Note: the PDK is modified. The flow below ran on IHP SG13G2 with a modified .lib file, in which the cells' delays, pin capacitances and power were randomly rescaled. The results are therefore not those of the original IHP SG13G2. The other PDK files (.lef, .gds, wire RC) are unchanged.

--- src/rtl/regfile_dbg_port.sv ---
// ============================================================================
// Module      : regfile_dbg_port
// Description : Debug master for the register-file port. DUMP streams X0..X31
//               out over valid/ready. LOAD writes X0..X30 from a valid/ready
//               stream.
// Revision    : 1.0 - initial release
// ============================================================================
`default_nettype none

module regfile_dbg_port #(
    parameter int N       = 64,
    parameter int NREGS   = 32,
    parameter int XZR_IDX = 31
) (
    input  logic         clk,
    input  logic         reset,
    input  logic         start,
    input  logic         mode,
    output logic         busy,
    output logic         done,
    output logic [4:0]   rf_ra,
    input  logic [N-1:0] rf_rd,
    output logic         rf_we,
    output logic [4:0]   rf_wa,
    output logic [N-1:0] rf_wd,
    output logic [N-1:0] out_data,
    output logic [4:0]   out_idx,
    output logic         out_valid,
    input  logic         out_ready,
    input  logic [N-1:0] in_data,
    input  logic         in_valid,
    output logic         in_ready
);

    localparam logic [4:0] c_last_dump = 5'(NREGS - 1);
    localparam logic [4:0] c_last_load = 5'(NREGS - 2);
    localparam logic [4:0] c_xzr       = 5'(XZR_IDX);
    localparam logic [4:0] c_one       = 5'd1;

    typedef enum logic [2:0] {
        S_IDLE  = 3'd0,
        S_D_RD  = 3'd1,
        S_D_OUT = 3'd2,
        S_LOAD  = 3'd3,
        S_DONE  = 3'd4
    } state_t;

    state_t         state_q, state_d;
    logic [4:0]     idx_q, idx_d;
    logic [N-1:0]   out_data_q, out_data_d;
    logic [4:0]     out_idx_q, out_idx_d;
    logic           out_valid_q, out_valid_d;

    always_comb begin
        state_d     = state_q;
        idx_d       = idx_q;
        out_data_d  = out_data_q;
        out_idx_d   = out_idx_q;
        out_valid_d = out_valid_q;
        rf_ra       = 5'd0;
        rf_we       = 1'b0;
        rf_wa       = 5'd0;
        rf_wd       = '0;
        in_ready    = 1'b0;

        case (state_q)
            S_IDLE: begin
                idx_d = 5'd0;
                if (start) begin
                    state_d = mode ? S_LOAD : S_D_RD;
                end
            end
            S_D_RD: begin
                rf_ra       = idx_q;
                // The zero register is reported as 0 whatever the file returns.
                out_data_d  = (idx_q == c_xzr) ? '0 : rf_rd;
                out_idx_d   = idx_q;
                out_valid_d = 1'b1;
                state_d     = S_D_OUT;
            end
            S_D_OUT: begin
                rf_ra = idx_q;
                if (out_valid_q && out_ready) begin
                    out_valid_d = 1'b0;
                    if (idx_q == c_last_dump) begin
                        state_d = S_DONE;
                    end else begin
                        idx_d   = idx_q + c_one;
                        state_d = S_D_RD;
                    end
                end
            end
            S_LOAD: begin
                in_ready = 1'b1;
                rf_wa    = idx_q;
                rf_wd    = in_data;
                rf_we    = in_valid;
                if (in_valid) begin
                    if (idx_q == c_last_load) begin
                        state_d = S_DONE;
                    end else begin
                        idx_d = idx_q + c_one;
                    end
                end
            end
            S_DONE: begin
                state_d = S_IDLE;
            end
            default: begin
                state_d = S_IDLE;
            end
        endcase
    end

    always_ff @(posedge clk) begin
        if (reset) begin
            state_q     <= S_IDLE;
            idx_q       <= 5'd0;
            out_data_q  <= '0;
            out_idx_q   <= 5'd0;
            out_valid_q <= 1'b0;
        end else begin
            state_q     <= state_d;
            idx_q       <= idx_d;
            out_data_q  <= out_data_d;
            out_idx_q   <= out_idx_d;
            out_valid_q <= out_valid_d;
        end
    end

    assign busy      = (state_q != S_IDLE);
    assign done      = (state_q == S_DONE);
    assign out_data  = out_data_q;
    assign out_idx   = out_idx_q;
    assign out_valid = out_valid_q;

    // A LOAD must never target the zero register.
    a_no_xzr_write: assert property (@(posedge clk) disable iff (reset)
        !(rf_we && rf_wa == c_xzr));

endmodule

`default_nettype wire
--- config.mk ---
export PLATFORM = ihp-sg13g2
export DESIGN_NAME = regfile_dbg_port
export DESIGN_NICKNAME = d
export VERILOG_FILES = /design/src/rtl/regfile_dbg_port.sv
export SDC_FILE = /design/constraint.sdc
export NUM_CORES = 1
export LEC_CHECK = 0
export BUFFER_PORTS_ARGS = -buffer_cell sg13g2_buf_2
export CAP_MARGIN = 20
export CORE_MARGIN = 18
export CORE_UTILIZATION = 45
export CTS_CLUSTER_DIAMETER = 150
export DETAILED_ROUTE_END_ITERATION = 10
export LIB_FILES = /design/modified/sg13g2_stdcell_typ_1p20V_25C.lib
export PLACE_DENSITY = 0.82
export SYNTH_ARGS = -nofsm -noshare
export SYNTH_HDL_FRONTEND = slang
export SYNTH_SLANG_ARGS = --single-unit
--- constraint.sdc ---
create_clock -name clk -period 1.1 [get_ports clk]
set_input_delay 0.055 -clock clk [delete_from_list [all_inputs] [get_ports clk]]
set_output_delay 0.055 -clock clk [all_outputs]
set_load 0.05 [all_outputs]
--- ihp-sg13g2_excerpts/config.mk ---
# From ihp-sg13g2/config.mk (excerpt)
# The design's config.mk overrides what is set with ?=.
export DONT_USE_CELLS += \
sg13g2_lgcp_1 \
sg13g2_sighold \
sg13g2_slgcp_1 \
sg13g2_dfrbp_2
export IO_PLACER_V ?= Metal2
export IO_PLACER_H ?= Metal3
export MIN_ROUTING_LAYER    ?= Metal2
export MAX_ROUTING_LAYER    ?= Metal5
--- ihp-sg13g2_excerpts/tech.lef ---
# From ihp-sg13g2/lef/sg13g2_tech.lef (excerpt)
LAYER Metal2
  TYPE ROUTING ;
  DIRECTION VERTICAL ;
  PITCH 0.48 ;
  WIDTH 0.20 ;
END Metal2
LAYER Metal3
  TYPE ROUTING ;
  DIRECTION HORIZONTAL ;
  PITCH 0.42 ;
  WIDTH 0.20 ;
END Metal3
LAYER Metal4
  TYPE ROUTING ;
  DIRECTION VERTICAL ;
  PITCH 0.48 ;
  WIDTH 0.20 ;
END Metal4
LAYER Metal5
  TYPE ROUTING ;
  DIRECTION HORIZONTAL ;
  PITCH 0.42 ;
  WIDTH 0.20 ;
END Metal5
# From ihp-sg13g2/lef/sg13g2_stdcell.lef (excerpt)
SITE CoreSite
  CLASS CORE ;
  SIZE 0.48 BY 3.78 ;
END CoreSite
--- ihp-sg13g2_excerpts/setRC.tcl ---
# From ihp-sg13g2/setRC.tcl (excerpt)
# Resistance in kohm and capacitance in pF, per um of wire. Final timing uses extracted values instead.
set_layer_rc -layer Metal2 -resistance 2.53519E-03 -capacitance 1.69121E-04
set_layer_rc -layer Metal3 -resistance 1.54329E-03 -capacitance 1.82832E-04
set_layer_rc -layer Metal4 -resistance 6.31424E-04 -capacitance 1.66454E-04
set_layer_rc -layer Metal5 -resistance 6.84051E-04 -capacitance 8.57431E-05
set_wire_rc -signal -resistance 2.07259E-03 -capacitance 1.73072E-04
set_wire_rc -clock -resistance 2.48603E-03 -capacitance 1.44812E-04
--- ihp-sg13g2_excerpts/modified/cells.lib ---
/* modified .lib: these are not the original PDK's values */
/* An excerpt, not the whole library; the values are the modified ones that the flow read. Cells:
   for some kinds of gate, the type with the most instances after synthesis (run 1). Some cells of
   the worst setup path after layout (run 1) are included. Delay tables are given for some arcs of
   that path, cut to the rows and columns near its slews and loads. The other tables are samples,
   cut to their first index points. Everything else is left out. */
/* /design/modified/sg13g2_stdcell_typ_1p20V_25C.lib (modified) */
library (sg13g2_stdcell_typ_1p20V_25C) {
  delay_model : table_lookup;
  capacitive_load_unit (1,pf);
  leakage_power_unit : "1pW";
  time_unit : "1ns";
  voltage_unit : "1V";
  nom_voltage : 1.2;
  power_lut_template (POWER_7x7ds1) {
    variable_1 : input_transition_time;
    variable_2 : total_output_net_capacitance;
  }
  lu_table_template (TIMING_DELAY_7x7ds1) {
    variable_1 : input_net_transition;
    variable_2 : total_output_net_capacitance;
  }
  power_lut_template (passive_POWER_7x1ds1) {
    variable_1 : input_transition_time;
  }
  cell (sg13g2_a21oi_1) {
    area : 9.072;
    cell_leakage_power : 241.546;
    pin (Y) {
      direction : "output";
      function : "!((A1*A2)+B1)";
      timing () {
        related_pin : "A1";
        timing_sense : negative_unate;
        timing_type : combinational;
        cell_rise (TIMING_DELAY_7x7ds1) {
          index_1 ("0.0186, 0.0966, 0.174");
          index_2 ("0.001, 0.0234");
          values ( \
            "0.0436265, 0.166194", \
            "0.0675625, 0.196381", \
            "0.080665, 0.22176" \
          );
        }
      }
      internal_power () {
        related_pin : "B1";
        rise_power (POWER_7x7ds1) {
          index_1 ("0.0186, 0.0966");
          index_2 ("0.001, 0.0234");
          values ( \
            "0.00251345, 0.00301494", \
            "0.00244683, 0.00273601" \
          );
        }
      }
    }
    pin (A1) {
      direction : "input";
      capacitance : 0.00274267;
      rise_capacitance : 0.00271719;
      fall_capacitance : 0.00276815;
    }
    pin (A2) {
      direction : "input";
      capacitance : 0.00277504;
      rise_capacitance : 0.0028172;
      fall_capacitance : 0.00273288;
    }
    pin (B1) {
      direction : "input";
      capacitance : 0.00261924;
      rise_capacitance : 0.00268341;
      fall_capacitance : 0.00255509;
    }
  }
  cell (sg13g2_and2_1) {
    area : 9.072;
    cell_leakage_power : 144.491;
    pin (X) {
      direction : "output";
      function : "(A*B)";
      timing () {
        related_pin : "B";
        timing_sense : positive_unate;
        timing_type : combinational;
        cell_rise (TIMING_DELAY_7x7ds1) {
          index_1 ("0.0186, 0.0966");
          index_2 ("0.001, 0.0234");
          values ( \
            "0.0666125, 0.131325", \
            "0.0956751, 0.161129" \
          );
        }
      }
      internal_power () {
        related_pin : "B";
        rise_power (POWER_7x7ds1) {
          index_1 ("0.0186, 0.0966");
          index_2 ("0.001, 0.0234");
          values ( \
            "0.011681, 0.0122827", \
            "0.0113125, 0.0118511" \
          );
        }
      }
    }
    pin (A) {
      direction : "input";
      capacitance : 0.00305107;
      rise_capacitance : 0.00305324;
      fall_capacitance : 0.00304889;
    }
    pin (B) {
      direction : "input";
      capacitance : 0.00304334;
      rise_capacitance : 0.0031074;
      fall_capacitance : 0.00297929;
    }
  }
  cell (sg13g2_buf_1) {
    area : 7.2576;
    cell_leakage_power : 123.555;
    pin (X) {
      direction : "output";
      function : "A";
    }
    pin (A) {
      direction : "input";
      capacitance : 0.00237656;
      rise_capacitance : 0.00240737;
      fall_capacitance : 0.00234575;
    }
  }
  cell (sg13g2_buf_2) {
    area : 9.072;
    pin (X) {
      direction : "output";
      function : "A";
      timing () {
        related_pin : "A";
        timing_sense : positive_unate;
        timing_type : combinational;
        cell_rise (TIMING_DELAY_7x7ds1) {
          index_1 ("0.0186, 0.0966");
          index_2 ("0.001, 0.0468");
          values ( \
            "0.0370051, 0.0832933", \
            "0.0617155, 0.108717" \
          );
        }
      }
    }
    pin (A) {
      direction : "input";
      capacitance : 0.00275022;
      rise_capacitance : 0.00279615;
      fall_capacitance : 0.0027043;
    }
  }
  cell (sg13g2_dfrbpq_1) {
    area : 48.9888;
    cell_leakage_power : 653.46;
    pin (Q) {
      direction : "output";
      function : "IQ";
    }
    pin (CLK) {
      direction : "input";
      capacitance : 0.00271429;
      rise_capacitance : 0.00290996;
      fall_capacitance : 0.002486;
      internal_power () {
        rise_power (passive_POWER_7x1ds1) {
          index_1 ("0.0186, 0.0966");
          values ( \
            "0.0187796, 0.0181228" \
          );
        }
      }
    }
    pin (D) {
      direction : "input";
      capacitance : 0.00139123;
      rise_capacitance : 0.00138134;
      fall_capacitance : 0.00140113;
    }
    pin (RESET_B) {
      direction : "input";
      capacitance : 0.00498493;
      rise_capacitance : 0.00499466;
      fall_capacitance : 0.00497681;
    }
    ff (IQ,IQN) {
      clear : "RESET_B'";
      clocked_on : "CLK";
      next_state : "D";
    }
  }
  cell (sg13g2_dfrbpq_2) {
    area : 50.8032;
    pin (Q) {
      direction : "output";
      function : "IQ";
      timing () {
        related_pin : "CLK";
        timing_sense : non_unate;
        timing_type : rising_edge;
        cell_fall (TIMING_DELAY_7x7ds1) {
          index_1 ("0.0186, 0.0966");
          index_2 ("0.001, 0.0468, 0.078");
          values ( \
            "0.156788, 0.215419, 0.248374", \
            "0.192111, 0.250674, 0.283665" \
          );
        }
      }
    }
    pin (CLK) {
      direction : "input";
      capacitance : 0.00272348;
      rise_capacitance : 0.00291949;
      fall_capacitance : 0.0024948;
    }
    pin (D) {
      direction : "input";
      capacitance : 0.00139481;
      rise_capacitance : 0.00138506;
      fall_capacitance : 0.00140458;
    }
    pin (RESET_B) {
      direction : "input";
      capacitance : 0.00502811;
      rise_capacitance : 0.00503826;
      fall_capacitance : 0.00501965;
    }
    ff (IQ,IQN) {
      clear : "RESET_B'";
      clocked_on : "CLK";
      next_state : "D";
    }
  }
  cell (sg13g2_inv_1) {
    area : 5.4432;
    cell_leakage_power : 127.266;
    pin (Y) {
      direction : "output";
      function : "!(A)";
      timing () {
        related_pin : "A";
        timing_sense : negative_unate;
        timing_type : combinational;
        cell_rise (TIMING_DELAY_7x7ds1) {
          index_1 ("0.0186, 0.0966, 0.174");
          index_2 ("0.001, 0.0234, 0.039");
          values ( \
            "0.0176856, 0.0730113, 0.110198", \
            "0.0342567, 0.109546, 0.148214", \
            "0.042535, 0.138486, 0.181664" \
          );
        }
      }
    }
    pin (A) {
      direction : "input";
      capacitance : 0.00272408;
      rise_capacitance : 0.00277324;
      fall_capacitance : 0.00267492;
    }
  }
  cell (sg13g2_nand2_1) {
    area : 7.2576;
    cell_leakage_power : 104.807;
    pin (Y) {
      direction : "output";
      function : "!(A*B)";
    }
    pin (A) {
      direction : "input";
      capacitance : 0.00256848;
      rise_capacitance : 0.0026056;
      fall_capacitance : 0.00253136;
    }
    pin (B) {
      direction : "input";
      capacitance : 0.00265053;
      rise_capacitance : 0.00275547;
      fall_capacitance : 0.00254558;
    }
  }
  cell (sg13g2_nand2b_2) {
    area : 14.5152;
    pin (Y) {
      direction : "output";
      function : "!(!A_N*B)";
      timing () {
        related_pin : "A_N";
        timing_sense : positive_unate;
        timing_type : combinational;
        cell_fall (TIMING_DELAY_7x7ds1) {
          index_1 ("0.0186, 0.0966");
          index_2 ("0.001, 0.0468");
          values ( \
            "0.068213, 0.152469", \
            "0.0991335, 0.183571" \
          );
        }
      }
    }
    pin (A_N) {
      direction : "input";
      capacitance : 0.00195772;
      rise_capacitance : 0.00198656;
      fall_capacitance : 0.00192888;
    }
    pin (B) {
      direction : "input";
      capacitance : 0.00499794;
      rise_capacitance : 0.00508046;
      fall_capacitance : 0.00491542;
    }
  }
  cell (sg13g2_nor2_2) {
    area : 10.8864;
    pin (Y) {
      direction : "output";
      function : "!(A+B)";
      timing () {
        related_pin : "B";
        timing_sense : negative_unate;
        timing_type : combinational;
        cell_rise (TIMING_DELAY_7x7ds1) {
          index_1 ("0.0186, 0.0966");
          index_2 ("0.001, 0.0234, 0.039");
          values ( \
            "0.027023, 0.086406, 0.126128", \
            "0.0448789, 0.115921, 0.156535" \
          );
        }
      }
    }
    pin (A) {
      direction : "input";
      capacitance : 0.00655775;
      rise_capacitance : 0.00650609;
      fall_capacitance : 0.00660942;
    }
    pin (B) {
      direction : "input";
      capacitance : 0.00633288;
      rise_capacitance : 0.00649877;
      fall_capacitance : 0.00616699;
    }
  }
  cell (sg13g2_nor3_1) {
    area : 9.072;
    cell_leakage_power : 154.987;
    pin (Y) {
      direction : "output";
      function : "!(A+B+C)";
    }
    pin (A) {
      direction : "input";
      capacitance : 0.00340241;
      rise_capacitance : 0.00335625;
      fall_capacitance : 0.00344856;
    }
    pin (B) {
      direction : "input";
      capacitance : 0.00341515;
      rise_capacitance : 0.00340429;
      fall_capacitance : 0.00342602;
    }
    pin (C) {
      direction : "input";
      capacitance : 0.0032756;
      rise_capacitance : 0.00336308;
      fall_capacitance : 0.00318811;
    }
  }
  cell (sg13g2_o21ai_1) {
    area : 9.072;
    cell_leakage_power : 200.091;
    pin (Y) {
      direction : "output";
      function : "!((A1+A2)*B1)";
      timing () {
        related_pin : "A1";
        timing_sense : negative_unate;
        timing_type : combinational;
        cell_rise (TIMING_DELAY_7x7ds1) {
          index_1 ("0.0186, 0.0966");
          index_2 ("0.001, 0.0234, 0.039");
          values ( \
            "0.0601573, 0.201264, 0.297886", \
            "0.0858135, 0.230429, 0.327305" \
          );
        }
      }
    }
    pin (A1) {
      direction : "input";
      capacitance : 0.00337155;
      rise_capacitance : 0.00346418;
      fall_capacitance : 0.00327892;
    }
    pin (A2) {
      direction : "input";
      capacitance : 0.0033406;
      rise_capacitance : 0.00352754;
      fall_capacitance : 0.00315366;
    }
    pin (B1) {
      direction : "input";
      capacitance : 0.00320963;
      rise_capacitance : 0.00329962;
      fall_capacitance : 0.00311964;
    }
  }
  cell (sg13g2_or3_1) {
    area : 12.7008;
    cell_leakage_power : 267.011;
    pin (X) {
      direction : "output";
      function : "(A+B+C)";
      timing () {
        related_pin : "A";
        timing_sense : positive_unate;
        timing_type : combinational;
        cell_rise (TIMING_DELAY_7x7ds1) {
          index_1 ("0.0186, 0.0966");
          index_2 ("0.001, 0.0234, 0.039");
          values ( \
            "0.0574552, 0.117655, 0.156557", \
            "0.0938434, 0.154395, 0.193261" \
          );
        }
      }
    }
    pin (A) {
      direction : "input";
      capacitance : 0.00280177;
      rise_capacitance : 0.00281319;
      fall_capacitance : 0.00279035;
    }
    pin (B) {
      direction : "input";
      capacitance : 0.00272984;
      rise_capacitance : 0.00276953;
      fall_capacitance : 0.00269015;
    }
    pin (C) {
      direction : "input";
      capacitance : 0.00259533;
      rise_capacitance : 0.00269934;
      fall_capacitance : 0.00249132;
    }
  }
  cell (sg13g2_tiehi) {
    area : 7.2576;
    cell_leakage_power : 78.9699;
    pin (L_HI) {
      direction : "output";
      function : "1";
    }
  }
  cell (sg13g2_xnor2_1) {
    area : 14.5152;
    cell_leakage_power : 368.11;
    pin (Y) {
      direction : "output";
      function : "!(A^B)";
      timing () {
        related_pin : "A";
        timing_sense : non_unate;
        timing_type : combinational;
        cell_rise (TIMING_DELAY_7x7ds1) {
          index_1 ("0.0186, 0.0966");
          index_2 ("0.001, 0.0234");
          values ( \
            "0.0320937, 0.109985", \
            "0.0483433, 0.128964" \
          );
        }
      }
    }
    pin (A) {
      direction : "input";
      capacitance : 0.00494718;
      rise_capacitance : 0.00497638;
      fall_capacitance : 0.00491797;
    }
    pin (B) {
      direction : "input";
      capacitance : 0.00447771;
      rise_capacitance : 0.00449646;
      fall_capacitance : 0.00445897;
    }
  }
}
(results with the modified .lib)
# [After elaboration in Yosys (flattened, before gate mapping)]
# Cells that the tools add are included.
[totals] ff_bits=78
[op_classes] reduce_logical=9 n_eq_ne=12 mux=20 add_sub_neg=1
[op_table] op="$mux 64" n=2
[op_table] op="$mux 5" n=6
[op_table] op="$mux 3" n=5
[op_table] op="$pmux 5 s3" n=1
[op_table] op="$ne 2x2->1 const B" n=6
[op_table] op="$pmux 3 s4" n=1
[op_table] op="$eq 5x5->1 const B" n=2
[op_table] op="$eq 3x2->1 const B" n=2
[op_table] op="$reduce_bool 3->1" n=2
[op_table] op="$add 5x1->5 const B" n=1
[op_table] op="$reduce_and 5->1" n=1
[op_table] op="$reduce_and 4->1" n=1
[op_table] op="$eq 3x1->1 const B" n=1
[op_table] op="$eq 3x3->1 const B" n=1
[op_table] op="$logic_not 3->1" n=1
[op_table] op="$mux 1" n=3
[op_table] op="$mux 2" n=1
[op_table] op="$pmux 1 s2" n=1
[op_table] op="$reduce_and 2->1" n=1
[op_table] op="$reduce_bool 2->1" n=1
[op_table] op="$reduce_or 2->1" n=1
[op_table] op="$logic_and 1x1->1" n=1

# [Depth between registers and ports, before layout]
# Gate-level depths: netlist (run 1).
[depth] word_depth=4 ltp_mapped=8 ltp_nobuf=5

# [Worst setup path after synthesis (run 1)]
# OpenSTA, ideal clock, no wires.
[synth_path] path_type="register to register" start="reg out_valid_q, in the netlist out_valid" end="reg idx_q[3]" stages_incl_launch_ff=6 arrival_ps=890 period_less_slack_ps=1005 path_slack_ps=95 path_cell_list="dfrbpq_1 -> nand3b_1 -> and3_1 -> or4_2 -> o21ai_1 -> a21oi_1"
[synth_between] elab_chain_len=3
[synth_rtl] item="start, declared" line_no="52" text="logic out_valid_q, out_valid_d;"
[synth_rtl] item="start signal, assigned" line_no="127" text="out_valid_q <= out_valid_d;"
[synth_rtl] item="$logic_and 1x1->1" line_no="83" text="if (out_valid_q && out_ready) begin"
[synth_rtl] item="$ne 2x2->1 (no line)"
[synth_rtl] item="$reduce_and 5->1 (no line)"
[synth_rtl] item="end signal, assigned" line_no="124" text="idx_q <= idx_d;"
[synth_rtl] item="end, declared" line_no="49" text="logic [4:0] idx_q, idx_d;"
# No other way between the ends.
# A chain may end at the register's enable or synchronous reset.

# [Worst setup path after layout (run 1)]
[layout_path] start="reg state_q[2]" end="out rf_wd[31]"
[layout_between] elab_chain_len=2
[layout_rtl] item="start, declared" line_no="48" text="state_t state_q, state_d;"
[layout_rtl] item="start signal, assigned" line_no="123" text="state_q <= state_d;"
[layout_rtl] item="$eq 3x2->1" line_no="66" text="case (state_q)"
[layout_rtl] item="$mux 64" line_no="66"
[layout_rtl] item="end, declared" line_no="25" text="output logic [N-1:0] rf_wd,"
# No other way between the ends.

# [Cells and area after synthesis (run 1), for the excerpt's cell types]
[synth_cell_usage] lib_cell="a21oi_1" n=82 area_um2=743.9
[synth_cell_usage] lib_cell="nand2_1" n=81 area_um2=587.9
[synth_cell_usage] lib_cell="dfrbpq_1" n=78 area_um2=3821.1
[synth_cell_usage] lib_cell="and2_1" n=72 area_um2=653.2
[synth_cell_usage] lib_cell="buf_1" n=21 area_um2=152.4
[synth_cell_usage] lib_cell="buf_2" n=19 area_um2=172.4
[synth_cell_usage] lib_cell="nor3_1" n=10 area_um2=90.7
[synth_cell_usage] lib_cell="inv_1" n=7 area_um2=38.1
[synth_cell_usage] lib_cell="o21ai_1" n=6 area_um2=54.4
[synth_cell_usage] lib_cell="xnor2_1" n=2 area_um2=29.0
[synth_cell_usage] lib_cell="or3_1" n=2 area_um2=25.4
[synth_cell_usage] lib_cell="nor2_2" n=1 area_um2=10.9
[synth_cell_usage] lib_cell="tiehi" n=1 area_um2=7.3
[synth_cell_usage] lib_cell="other types (14)" n=93 area_um2=909.0
[synth_cell_usage] lib_cell="total" n=475 area_um2=7295.7

# [Slew, load and delay along the final worst setup path (run 1)]
# With extracted wires. A load is pins plus wire; the timer also models wire resistance, so a delay can differ from the table's value at that load.
[layout_launch] path_type="register to output" launch_clk_at_ns=0.2039
[layout_path_arcs] lib_cell="dfrbpq_2" arc="CLK->Q" edges="rise->fall" wire_delay_in_ns=0.0000 input_transition_ns=0.0209 fanout=5 output_load_pF=0.0296 arc_delay_ns=0.1942 t_out_ns=0.3980
[layout_path_arcs] lib_cell="buf_2" arc="A->X" edges="fall->fall" wire_delay_in_ns=0.0004 input_transition_ns=0.0544 fanout=5 output_load_pF=0.0258 arc_delay_ns=0.0732 t_out_ns=0.4716
[layout_path_arcs] lib_cell="nand2b_2" arc="A_N->Y" edges="fall->fall" wire_delay_in_ns=0.0004 input_transition_ns=0.0343 fanout=2 output_load_pF=0.0158 arc_delay_ns=0.1016 t_out_ns=0.5736
[layout_path_arcs] lib_cell="nor2_2" arc="B->Y" edges="fall->rise" wire_delay_in_ns=0.0003 input_transition_ns=0.0630 fanout=1 output_load_pF=0.0101 arc_delay_ns=0.0639 t_out_ns=0.6378
[layout_path_arcs] lib_cell="buf_8" arc="A->X" edges="rise->rise" wire_delay_in_ns=0.0001 input_transition_ns=0.0555 fanout=7 output_load_pF=0.0376 arc_delay_ns=0.0581 t_out_ns=0.6960
[layout_path_arcs] lib_cell="buf_1" arc="A->X" edges="rise->rise" wire_delay_in_ns=0.0003 input_transition_ns=0.0214 fanout=2 output_load_pF=0.0095 arc_delay_ns=0.0500 t_out_ns=0.7462
[layout_path_arcs] lib_cell="buf_2" arc="A->X" edges="rise->rise" wire_delay_in_ns=0.0001 input_transition_ns=0.0311 fanout=6 output_load_pF=0.0253 arc_delay_ns=0.0654 t_out_ns=0.8117
[layout_path_arcs] lib_cell="and2_1" arc="B->X" edges="rise->rise" wire_delay_in_ns=0.0002 input_transition_ns=0.0404 fanout=1 output_load_pF=0.0143 arc_delay_ns=0.1132 t_out_ns=0.9251
[layout_path_arcs] lib_cell="buf_4" arc="A->X" edges="rise->rise" wire_delay_in_ns=0.0004 input_transition_ns=0.0648 fanout=1 output_load_pF=0.0584 arc_delay_ns=0.0929 t_out_ns=1.0184
[layout_path_end] arrival_ns=1.0206 required_time_ns=1.0450 path_slack_ns=0.0244

(results with the modified .lib)
==> results of run 1 <==
[synthesized netlist by cell type (2+ instances only)]
library cell	instances
inv_1	7
nand3b_1	4
buf_4	2
a21oi_1	82
nor2_1	8
buf_2	19
nand2_1	81
o21ai_1	6
nand3_1	64
or3_1	2
xnor2_1	2
nand2b_1	3
buf_8	2
and2_1	72
buf_1	21
nor3_1	10
nor2b_1	2
or2_1	2
dfrbpq_1	78
[where the power goes]
part           internal (W)  switching (W)
clock               0.00111       0.000741
combinational      0.000691        0.00107
sequential          0.00701      0.0000824
[final cells by class]
cell class	count	area, um^2
clock buffer	19	410.1
fill	663	3602
inverter	7	39.92
multi-input combinational	345	3050
sequential	78	3825
tie	78	566.1
timing repair buffer	415	4315
[through the flow]
stage / area [um^2] / instances / hold slack, ns
final: 12210 / 942 / 0.01083
after global routing: 12210 / 942 / 0.002951
after CTS: 11950 / 938 / 0.0001264
after detailed placement: 10560 / 858 / 0.1848
after global placement: 10560 / 858 / 0.1824
after floorplan: 7855 / 552 / 0.1536
[critical path: stages, from the launching register on]
cell and delay [ns]:
dfrbpq_2 0.19, buf_2 0.07, nand2b_2 0.10, nor2_2 0.06, buf_8 0.06, buf_1 0.05
buf_2 0.07, and2_1 0.11, buf_4 0.09
[cells by family (layout without fill, tap and decap cells)]
group                  Yosys count  count (layout)  synth area share
AND/OR/NAND/NOR                254             254            0.2997
other                            1              78         0.0009948
buffers and inverters           51             441           0.06018
XOR/XNOR                         2               2          0.003979
AO/OA/AOI/OAI                   89              89            0.1114
flip-flops                      78              78            0.5238
[registers in the layout, summed over array words and instances, names as in the netlist]
signal and count:
out_valid 1, idx_q 5, out_idx 5, state_q 3, out_data 64
[metal layers]
| metal | GRT usage | up-vias | wire length [um] |
|---|---|---|---|
| Metal1 | - | 2503 | - |
| Metal2 | 0.3223 | 2348 | 14410 |
| Metal3 | 0.1616 | 161 | 9619 |
| Metal4 | 0.0005121 | 0 | 947 |
| Metal5 | 0 | - | 0 |
[worst max-delay path by stage]
| stage | end | slack, ns | cells past startpoint |
|---|---|---|---|
| floorplan | idx_q[3]$_SDFFE_PP0P_ | 0.1 | 5 |
| global placement | out_data[30]$_SDFFE_PP0P_ | 0.11 | 6 |
| detailed placement | out_data[7]$_SDFFE_PP0P_ | 0.06 | 6 |
| CTS | rf_wd[59] | 0.0008 | 8 |
| global route | rf_wd[31] | -0.04 | 8 |
| finish | rf_wd[31] | 0.02 | 8 |
[what timing repair did]
item | in CTS | in global routing
setup buffers | 3 | 1
setup endpoints to repair | 65 | 107
pin swaps | 1 | 1
resized for setup | 1 | 41
endpoints found under the hold margin | 58 | 3
hold buffers | 58 | 3
==> impl_metrics.csv, run 1 <==
group,metric,value,unit
outcome,status,"finished, violations left",
outcome,violations,"fanout limit",
clock_network,cts_max_level,4,
route,vias,5012,
critical_path,reg2reg_from,"state_q[1]$_SDFFE_PP0P_",
timing,drv_fanout,1,
clock_network,clock-sinks,78,
route,routed_wl,24980,um
clock_network,cts_made_buffers,17,
synth,ys_ff_latch,78,
floorplan,ios,282,
timing,slew_headroom,0.9146,
synth,yosysSeqAreaShare,0.5238,
timing,fin_tns_setup,0,ns
critical_path,r2r-end,"out_data[8]$_SDFFE_PP0P_",
placement,post-dp-hpwl,19060,um
placement,place.gp.congestion,0.5714,
floorplan,die_area,26680,um^2
hold_path,hp-start,"rf_rd[11]",
synth,synthTopCellsByArea,"dfrbpq_1 (52%), a21oi_1 (10%), and2_1 (9.0%)",
timing,clock_skew,0.002014,ns
power_and_ir_drop,p_leak,430.0,nW
synth,syn_area,7296,um^2
timing,final_max_slew_viol_count,0,
finish,layout-drive-gt1-share,0.3471,
clock_network,cts_root_buffer,"buf_4",
finish,final_cell_mix,"buf_2 (269), a21oi_1 (82), nand2_1 (80), tiehi (78), dfrbpq_1 (76)",
global_routing,grt_usage,0.1164,
power_and_ir_drop,powerDensity,877.0,nW/um^2
finish,area_delta_synth_final,67.30,%
timing,layout_setup_ws,0.02439,ns
route,drc,0,
timing,setup_viol,0,
clock_network,cts_tree,"built",
floorplan,rows,33,
critical_path,cp.required,1.04,ns
hold_path,hold_class,"in2reg",
critical_path,r2r_setup_slack,0.10,ns
synth,synth_cell_types,27,
critical_path,critPathKind,"reg2out",
floorplan,die_h,163.3,um
hold_path,min_path_cells,3,
route,dr.pass1.iters,4,
clock_network,cts_buffer_depth,2,
floorplan,start_util,0.4615,
finish,fin_util,0.7722,
global_routing,overflow,0,
timing,post-route-period-util,0.9778,
synth,ys_warn_count,1,
global_routing,antenna_found_initial,0,
power_and_ir_drop,p_total,0.01070,W
critical_path,path_max_fanout,7,
timing,hold_viol_final,0,
critical_path,crit_arrival,1.02,ns
synth,synthFlopType,"dfrbpq_1",
synth,synth_top_area_frac,0.5238,
floorplan,core,15810,um^2
finish,nets,1076,
floorplan,die_w,163.3,um
critical_path,startpoint,"state_q[2]$_SDFFE_PP0P_",
route,antenna_left,0,
timing,max_clock_freq,0.9297,GHz
timing,period_needed,1.076,ns
global_routing,grt_pass1_vias,4858,
clock_network,clk_latency,0.21,ns
synth,syn_avg_cell_area,15.36,um^2
timing,worst_slew_pin_slew,0.2142,ns
critical_path,endpoint_kind,"output port",
hold_path,min_to,"out_data[11]$_SDFFE_PP0P_",
finish,final_common_cell,"buf_2",
power_and_ir_drop,irDropWorstVdd,18.20,mV
finish,antennaDiodeCount,0,
synth,yosys.area.top_type,"dfrbpq_1",
global_routing,grt_max_degree,17,
flow_run,drv_cap,0,
clock_network,clkTransAtPathRegs,0.02,ns
global_routing,grt_pass1_wl,35250,um
placement,port_buffers,281,
route,avgRoutedWirePerCell,26.52,um
route,drt_iter0_markers,367,
critical_path,start_kind,"register",
floorplan,tap_cells,0,
synth,synthCells,475,
critical_path,reg2regPathDepth,6,
placement,post-place-ws,0.06428,ns
route,routed_via_density,5.321,
Note: power is estimated with default switching activity, not from simulation.
==> run 2, diff against run 1 <==
Settings changed: REMOVE_ABC_BUFFERS set to 1.
(results with the modified .lib)
==> impl_metrics.csv, run 2 (synthesized netlist as in run 1, its figures left out) <==
group,metric,value,unit
clock_network,cts_made_buffers,17,
placement,post-place-ws,0.1013,ns
critical_path,startpoint,"state_q[2]$_SDFFE_PP0P_",
floorplan,ios,282,
critical_path,reg2reg_from,"idx_q[3]$_SDFFE_PP0P_",
route,drt-metal2-wl,16730,um
critical_path,cp.required,1.04,ns
power_and_ir_drop,irDropWorstVdd,15.30,mV
power_and_ir_drop,power_frac_comb,0.171,
flow_run,drv_cap,0,
finish,fill_cells,626,
global_routing,antenna_found_initial,0,
finish,final_common_cell,"buf_2",
placement,place.gp.congestion,0.5301,
power_and_ir_drop,seq_power_share,0.657,
timing,drv_fanout,1,
floorplan,die_area,26680,um^2
clock_network,clkTransAtPathRegs,0.02,ns
timing,worst_slew_pin_slew,0.2002,ns
route,vias,5259,
clock_network,cts_max_level,4,
floorplan,tap_cells,0,
power_and_ir_drop,p_int,0.008870,W
placement,dpl_cell_area,10590,um^2
clock_network,cts_root_buffer,"buf_4",
timing,clock_skew,0.007643,ns
global_routing,grt_max_degree,17,
critical_path,crit_arrival,1.02,ns
route,drt_iter0_markers,458,
power_and_ir_drop,swShare,0.1795,
route,drc,0,
finish,largest_reg_flops,64,
power_and_ir_drop,power_switching,0.001940,W
power_and_ir_drop,powerDensity,856.0,nW/um^2
floorplan,rows,33,
critical_path,r2r-end,"out_data[20]$_SDFFE_PP0P_",
outcome,status,"finished, violations left",
floorplan,die_w,163.3,um
floorplan,start_util,0.4615,
clock_network,clock-sinks,78,
route,routed_wl,27520,um
critical_path,critPathKind,"reg2out",
clock_network,clk_latency,0.22,ns
timing,post-route-period-util,0.9793,
route,wl_metal4,1641,um
floorplan,core,15810,um^2
global_routing,grt_pass1_vias,4914,
critical_path,endpoint_kind,"output port",
critical_path,r2r_setup_slack,0.06,ns
clock_network,cts_tree,"built",
timing,hold_viol_final,0,
timing,max_clock_freq,0.9283,GHz
finish,nets,1083,
route,wl_metal3,9149,um
clock_network,cts_buffer_depth,2,
critical_path,crit_end,"rf_wd[40]",
timing,setup_viol,0,
hold_path,hold_class,"in2reg",
floorplan,die_h,163.3,um
finish,finalInstanceArea,12630,um^2
finish,final_cell_mix,"buf_2 (242), a21oi_1 (82), nand2_1 (81), tiehi (78), dfrbpq_1 (76)",
critical_path,start_kind,"register",
timing,slew_headroom,0.9202,
timing,final_max_slew_viol_count,0,
critical_path,reg2regPathDepth,8,
global_routing,grt_pass1_wl,37040,um
power_and_ir_drop,p_leak,409.6,nW
route,avgRoutedWirePerCell,29.00,um
hold_path,min_path_cells,3,
power_and_ir_drop,clkPwrFrac,0.172,
finish,layout-drive-gt1-share,0.3519,
finish,area_delta_synth_final,73.12,%
route,dr.pass1.iters,4,
finish,antennaDiodeCount,0,
route,routed_via_density,5.542,
timing,layout_setup_ws,0.02279,ns
global_routing,overflow,0,
route,antenna_left,0,
placement,post-dp-hpwl,19910,um
global_routing,grt_usage,0.1252,
outcome,violations,"fanout limit",
timing,period_needed,1.077,ns
critical_path,path_max_fanout,7,
placement,port_buffers,281,
## run 2: metrics by stage
| stage | hold WS, ns | setup TNS (ns) | power (W) | util | instances |
|---|---|---|---|---|---|
| 4_1_cts | 0.0007544 | -0.0002462 | 0.01068 | 0.7640 | 945 |
| 3_5_place_dp | 0.1921 | 0 | 0.008699 | 0.6699 | 860 |
| 5_1_grt | 0.0005720 | -0.4231 | 0.01107 | 0.7990 | 949 |
| 3_3_place_gp | 0.1866 | 0 | 0.008660 | 0.6694 | 859 |
| 6_report | 0.006404 | 0 | 0.01081 | 0.7990 | 949 |
| 2_1_floorplan | 0.1041 | -45.75 | 0.008038 | - | 508 |
## run 2: layer usage
| metal | global-route usage | share of wire |
|---|---|---|
| Metal5 | 0 | 0 |
| Metal4 | 0.008535 | 0.060 |
| Metal3 | 0.1572 | 0.33 |
| Metal2 | 0.3598 | 0.61 |
## run 2: cell type report
cell class                 instances  area [um^2]  share of cell area
timing repair buffer             422         4739              0.3752
tie                               78        566.1             0.04482
sequential                        78         3825              0.3028
clock buffer                      19        410.1             0.03247
inverter                           7        43.55            0.003448
multi-input combinational        345         3046              0.2412
## run 2: how the worst min path moves through the flow
stage / startpoint / to / slack [ns]
finish: rf_rd[44] / out_data[44]$_SDFFE_PP0P_ / 0.006
detailed placement: reset / out_data[12]$_SDFFE_PP0P_ / 0.19
global route: rf_rd[44] / out_data[44]$_SDFFE_PP0P_ / 0.0006
CTS: rf_rd[7] / out_data[7]$_SDFFE_PP0P_ / 0.0008
global placement: reset / out_data[33]$_SDFFE_PP0P_ / 0.19
floorplan: reset / idx_q[0]$_SDFFE_PP0P_ / 0.10
## run 2: power groups by stage
stage | combinational (W) | sequential [W] | clock, W
after floorplan | 0.000608 | 0.00743 | 0
after global placement | 0.00154 | 0.00712 | 0
after detailed placement | 0.00157 | 0.00713 | 0
after CTS | 0.00172 | 0.00709 | 0.00187
after global routing | 0.00195 | 0.00711 | 0.00200
final | 0.00185 | 0.00710 | 0.00186
## run 2: what timing repair did
| item | CTS | global route |
|---|---|---|
| pin swaps | 1 | 11 |
| gates resized for setup | 12 | 88 |
| cloned | 0 | 0 |
| hold endpoints to repair | 61 | 1 |
| setup buffers | 4 | 5 |
| hold buffers | 62 | 1 |
| endpoints found under the setup margin | 54 | 65 |
## run 2: worst max-delay path: stages, from the launching register on
cell and delay (ns):
dfrbpq_2 0.19, buf_8 0.06, nand2b_1 0.08, nor2_2 0.09, buf_2 0.06, buf_4 0.07
buf_2 0.07, and2_1 0.12, buf_8 0.07
==> run 3, diff against run 2 <==
Settings changed: CORE_ASPECT_RATIO set to 1.5, PLACE_DENSITY 0.82 to 0.86.
(results with the modified .lib)
==> impl_metrics.csv, run 3 (synthesized netlist as in run 1, its figures left out) <==
group,metric,value,unit
finish,final_cell_mix,"buf_2 (297), a21oi_1 (82), nand2_1 (81), tiehi (78), dfrbpq_1 (75)",
timing,setup_viol,0,
finish,final_common_cell,"buf_2",
floorplan,die_h,191.9,um
clock_network,clk_latency,0.18,ns
floorplan,die_w,140.0,um
timing,worst_slew_pin_slew,0.1914,ns
clock_network,cts_made_buffers,17,
global_routing,grt_pass1_wl,36950,um
floorplan,core,16070,um^2
finish,antennaDiodeCount,0,
timing,max_clock_freq,0.9694,GHz
clock_network,clkTransAtPathRegs,0.02,ns
timing,drv_fanout,1,
route,drt_iter0_markers,351,
hold_path,hold_class,"in2reg",
critical_path,start_kind,"register",
global_routing,grt_pass1_vias,4865,
finish,largest_reg_flops,64,
critical_path,r2r-end,"out_data[10]$_SDFFE_PP0P_",
timing,period_needed,1.032,ns
critical_path,cpPeakStageDelay,0.21,ns
floorplan,ios,282,
critical_path,cp.required,1.04,ns
critical_path,reg2regPathDepth,6,
outcome,violations,"fanout limit",
timing,post-route-period-util,0.9378,
placement,dpl_cell_area,10570,um^2
route,routed_via_density,5.682,
power_and_ir_drop,p_leak,492.2,nW
outcome,status,"finished, violations left",
placement,port_buffers,281,
critical_path,critPathKind,"reg2out",
finish,fin_util,0.7115,
finish,layout-drive-gt1-share,0.3668,
clock_network,cts_root_buffer,"buf_8",
floorplan,start_util,0.4540,
finish,nets,1020,
hold_path,min_path_cells,3,
placement,post-place-ws,0.09936,ns
critical_path,r2r_setup_slack,0.08,ns
floorplan,die_area,26870,um^2
global_routing,overflow,0,
timing,clock_skew,0.003735,ns
placement,post-dp-hpwl,21370,um
critical_path,crit_arrival,0.98,ns
timing,slew_headroom,0.9237,
clock_network,cts_max_level,4,
global_routing,grt_max_degree,17,
route,routed_wl,25610,um
critical_path,path_cells,"inv_2, nor2_2, buf_2, buf_1, buf_1, and2_1, buf_2",
critical_path,reg2reg_from,"idx_q[0]$_SDFFE_PP0P_",
global_routing,antenna_found_initial,0,
finish,area_delta_synth_final,56.70,%
power_and_ir_drop,powerDensity,1035,nW/um^2
critical_path,endpoint_kind,"output port",
placement,dp.cells,860,
finish,fin_cells,886,
finish,finalInstanceArea,11430,um^2
route,vias,5034,
critical_path,cp_slowest_cell,"dfrbpq_2",
clock_network,cts_tree,"built",
critical_path,path_max_fanout,8,
route,drc,0,
clock_network,cts_buffer_depth,2,
global_routing,grt_usage,0.1264,
route,avgRoutedWirePerCell,28.90,um
timing,hold_viol_final,0,
route,dr.pass1.iters,5,
timing,final_max_slew_viol_count,0,
placement,place.gp.congestion,0.5411,
hold_path,min_to,"out_data[26]$_SDFFE_PP0P_",
floorplan,rows,41,
floorplan,tap_cells,0,
hold_path,hp-start,"rf_rd[26]",
power_and_ir_drop,irDropWorstVdd,17.59,mV
clock_network,clock-sinks,78,
timing,layout_setup_ws,0.06847,ns
route,antenna_left,0,
flow_run,drv_cap,0,
timing,whs,0.01148,ns
==> run 3: worst max-delay path by stage <==
stage / from / end / slack [ns] / cells after the start
global route: idx_q[0]$_SDFFE_PP0P_ / out_data[46]$_SDFFE_PP0P_ / -0.007 / 6
floorplan: state_q[1]$_SDFFE_PP0P_ / rf_wa[1] / -0.46 / 3
global placement: idx_q[0]$_SDFFE_PP0P_ / out_data[22]$_SDFFE_PP0P_ / 0.16 / 6
detailed placement: idx_q[0]$_SDFFE_PP0P_ / out_data[10]$_SDFFE_PP0P_ / 0.1 / 6
CTS: state_q[2]$_SDFFE_PP0P_ / rf_wd[47] / 0.03 / 6
finish: state_q[0]$_SDFFE_PP0P_ / rf_wd[51] / 0.07 / 7
==> run 3: cell type report <==
class / instances / area, um^2
timing repair buffer: 359 / 3199
clock buffer: 19 / 767.5
tie: 78 / 566.1
multi-input combinational: 345 / 3034
sequential: 78 / 3827
inverter: 7 / 39.92
fill: 758 / 4636
==> run 3: repair_timing <==
item | CTS | global route
hold endpoints to repair | 4 | 2
gates cloned | 0 | 0
setup endpoints to repair | 49 | 54
pin swaps | 1 | 1
hold buffers | 1 | 2
setup buffers | 2 | 2
resized for setup | 2 | 8
==> run 3: metrics by stage <==
step | TNS [ns] | total power [W]
2_1_floorplan | -45.75 | 0.008038
3_3_place_gp | 0 | 0.008661
3_5_place_dp | 0 | 0.008713
4_1_cts | 0 | 0.01183
5_1_grt | -0.007274 | 0.01208
6_report | 0 | 0.01183
==> run 3: where the power goes <==
group	internal, W	switching (W)
Sequential	0.00702	0.0000853
Clock	0.00217	0.000926
Combinational	0.000568	0.00106
Total	0.00976	0.00207
==> run 3: per-layer routing <==
layer,routed length [um],part of all wire,GRT usage,up-vias
Metal4,1837,0.072,0.01135,4
Metal5,18,0.00070,0,-
Metal1,-,-,-,2398
Metal3,9081,0.35,0.1585,234
Metal2,14670,0.57,0.3635,2398
==> run 3: worst max-delay path: cells and delay by family, from the launching register on <==
family | cells | cell delay [ns]
flops | 1 | 0.21
simple gates | 2 | 0.17
buf+inv | 5 | 0.42
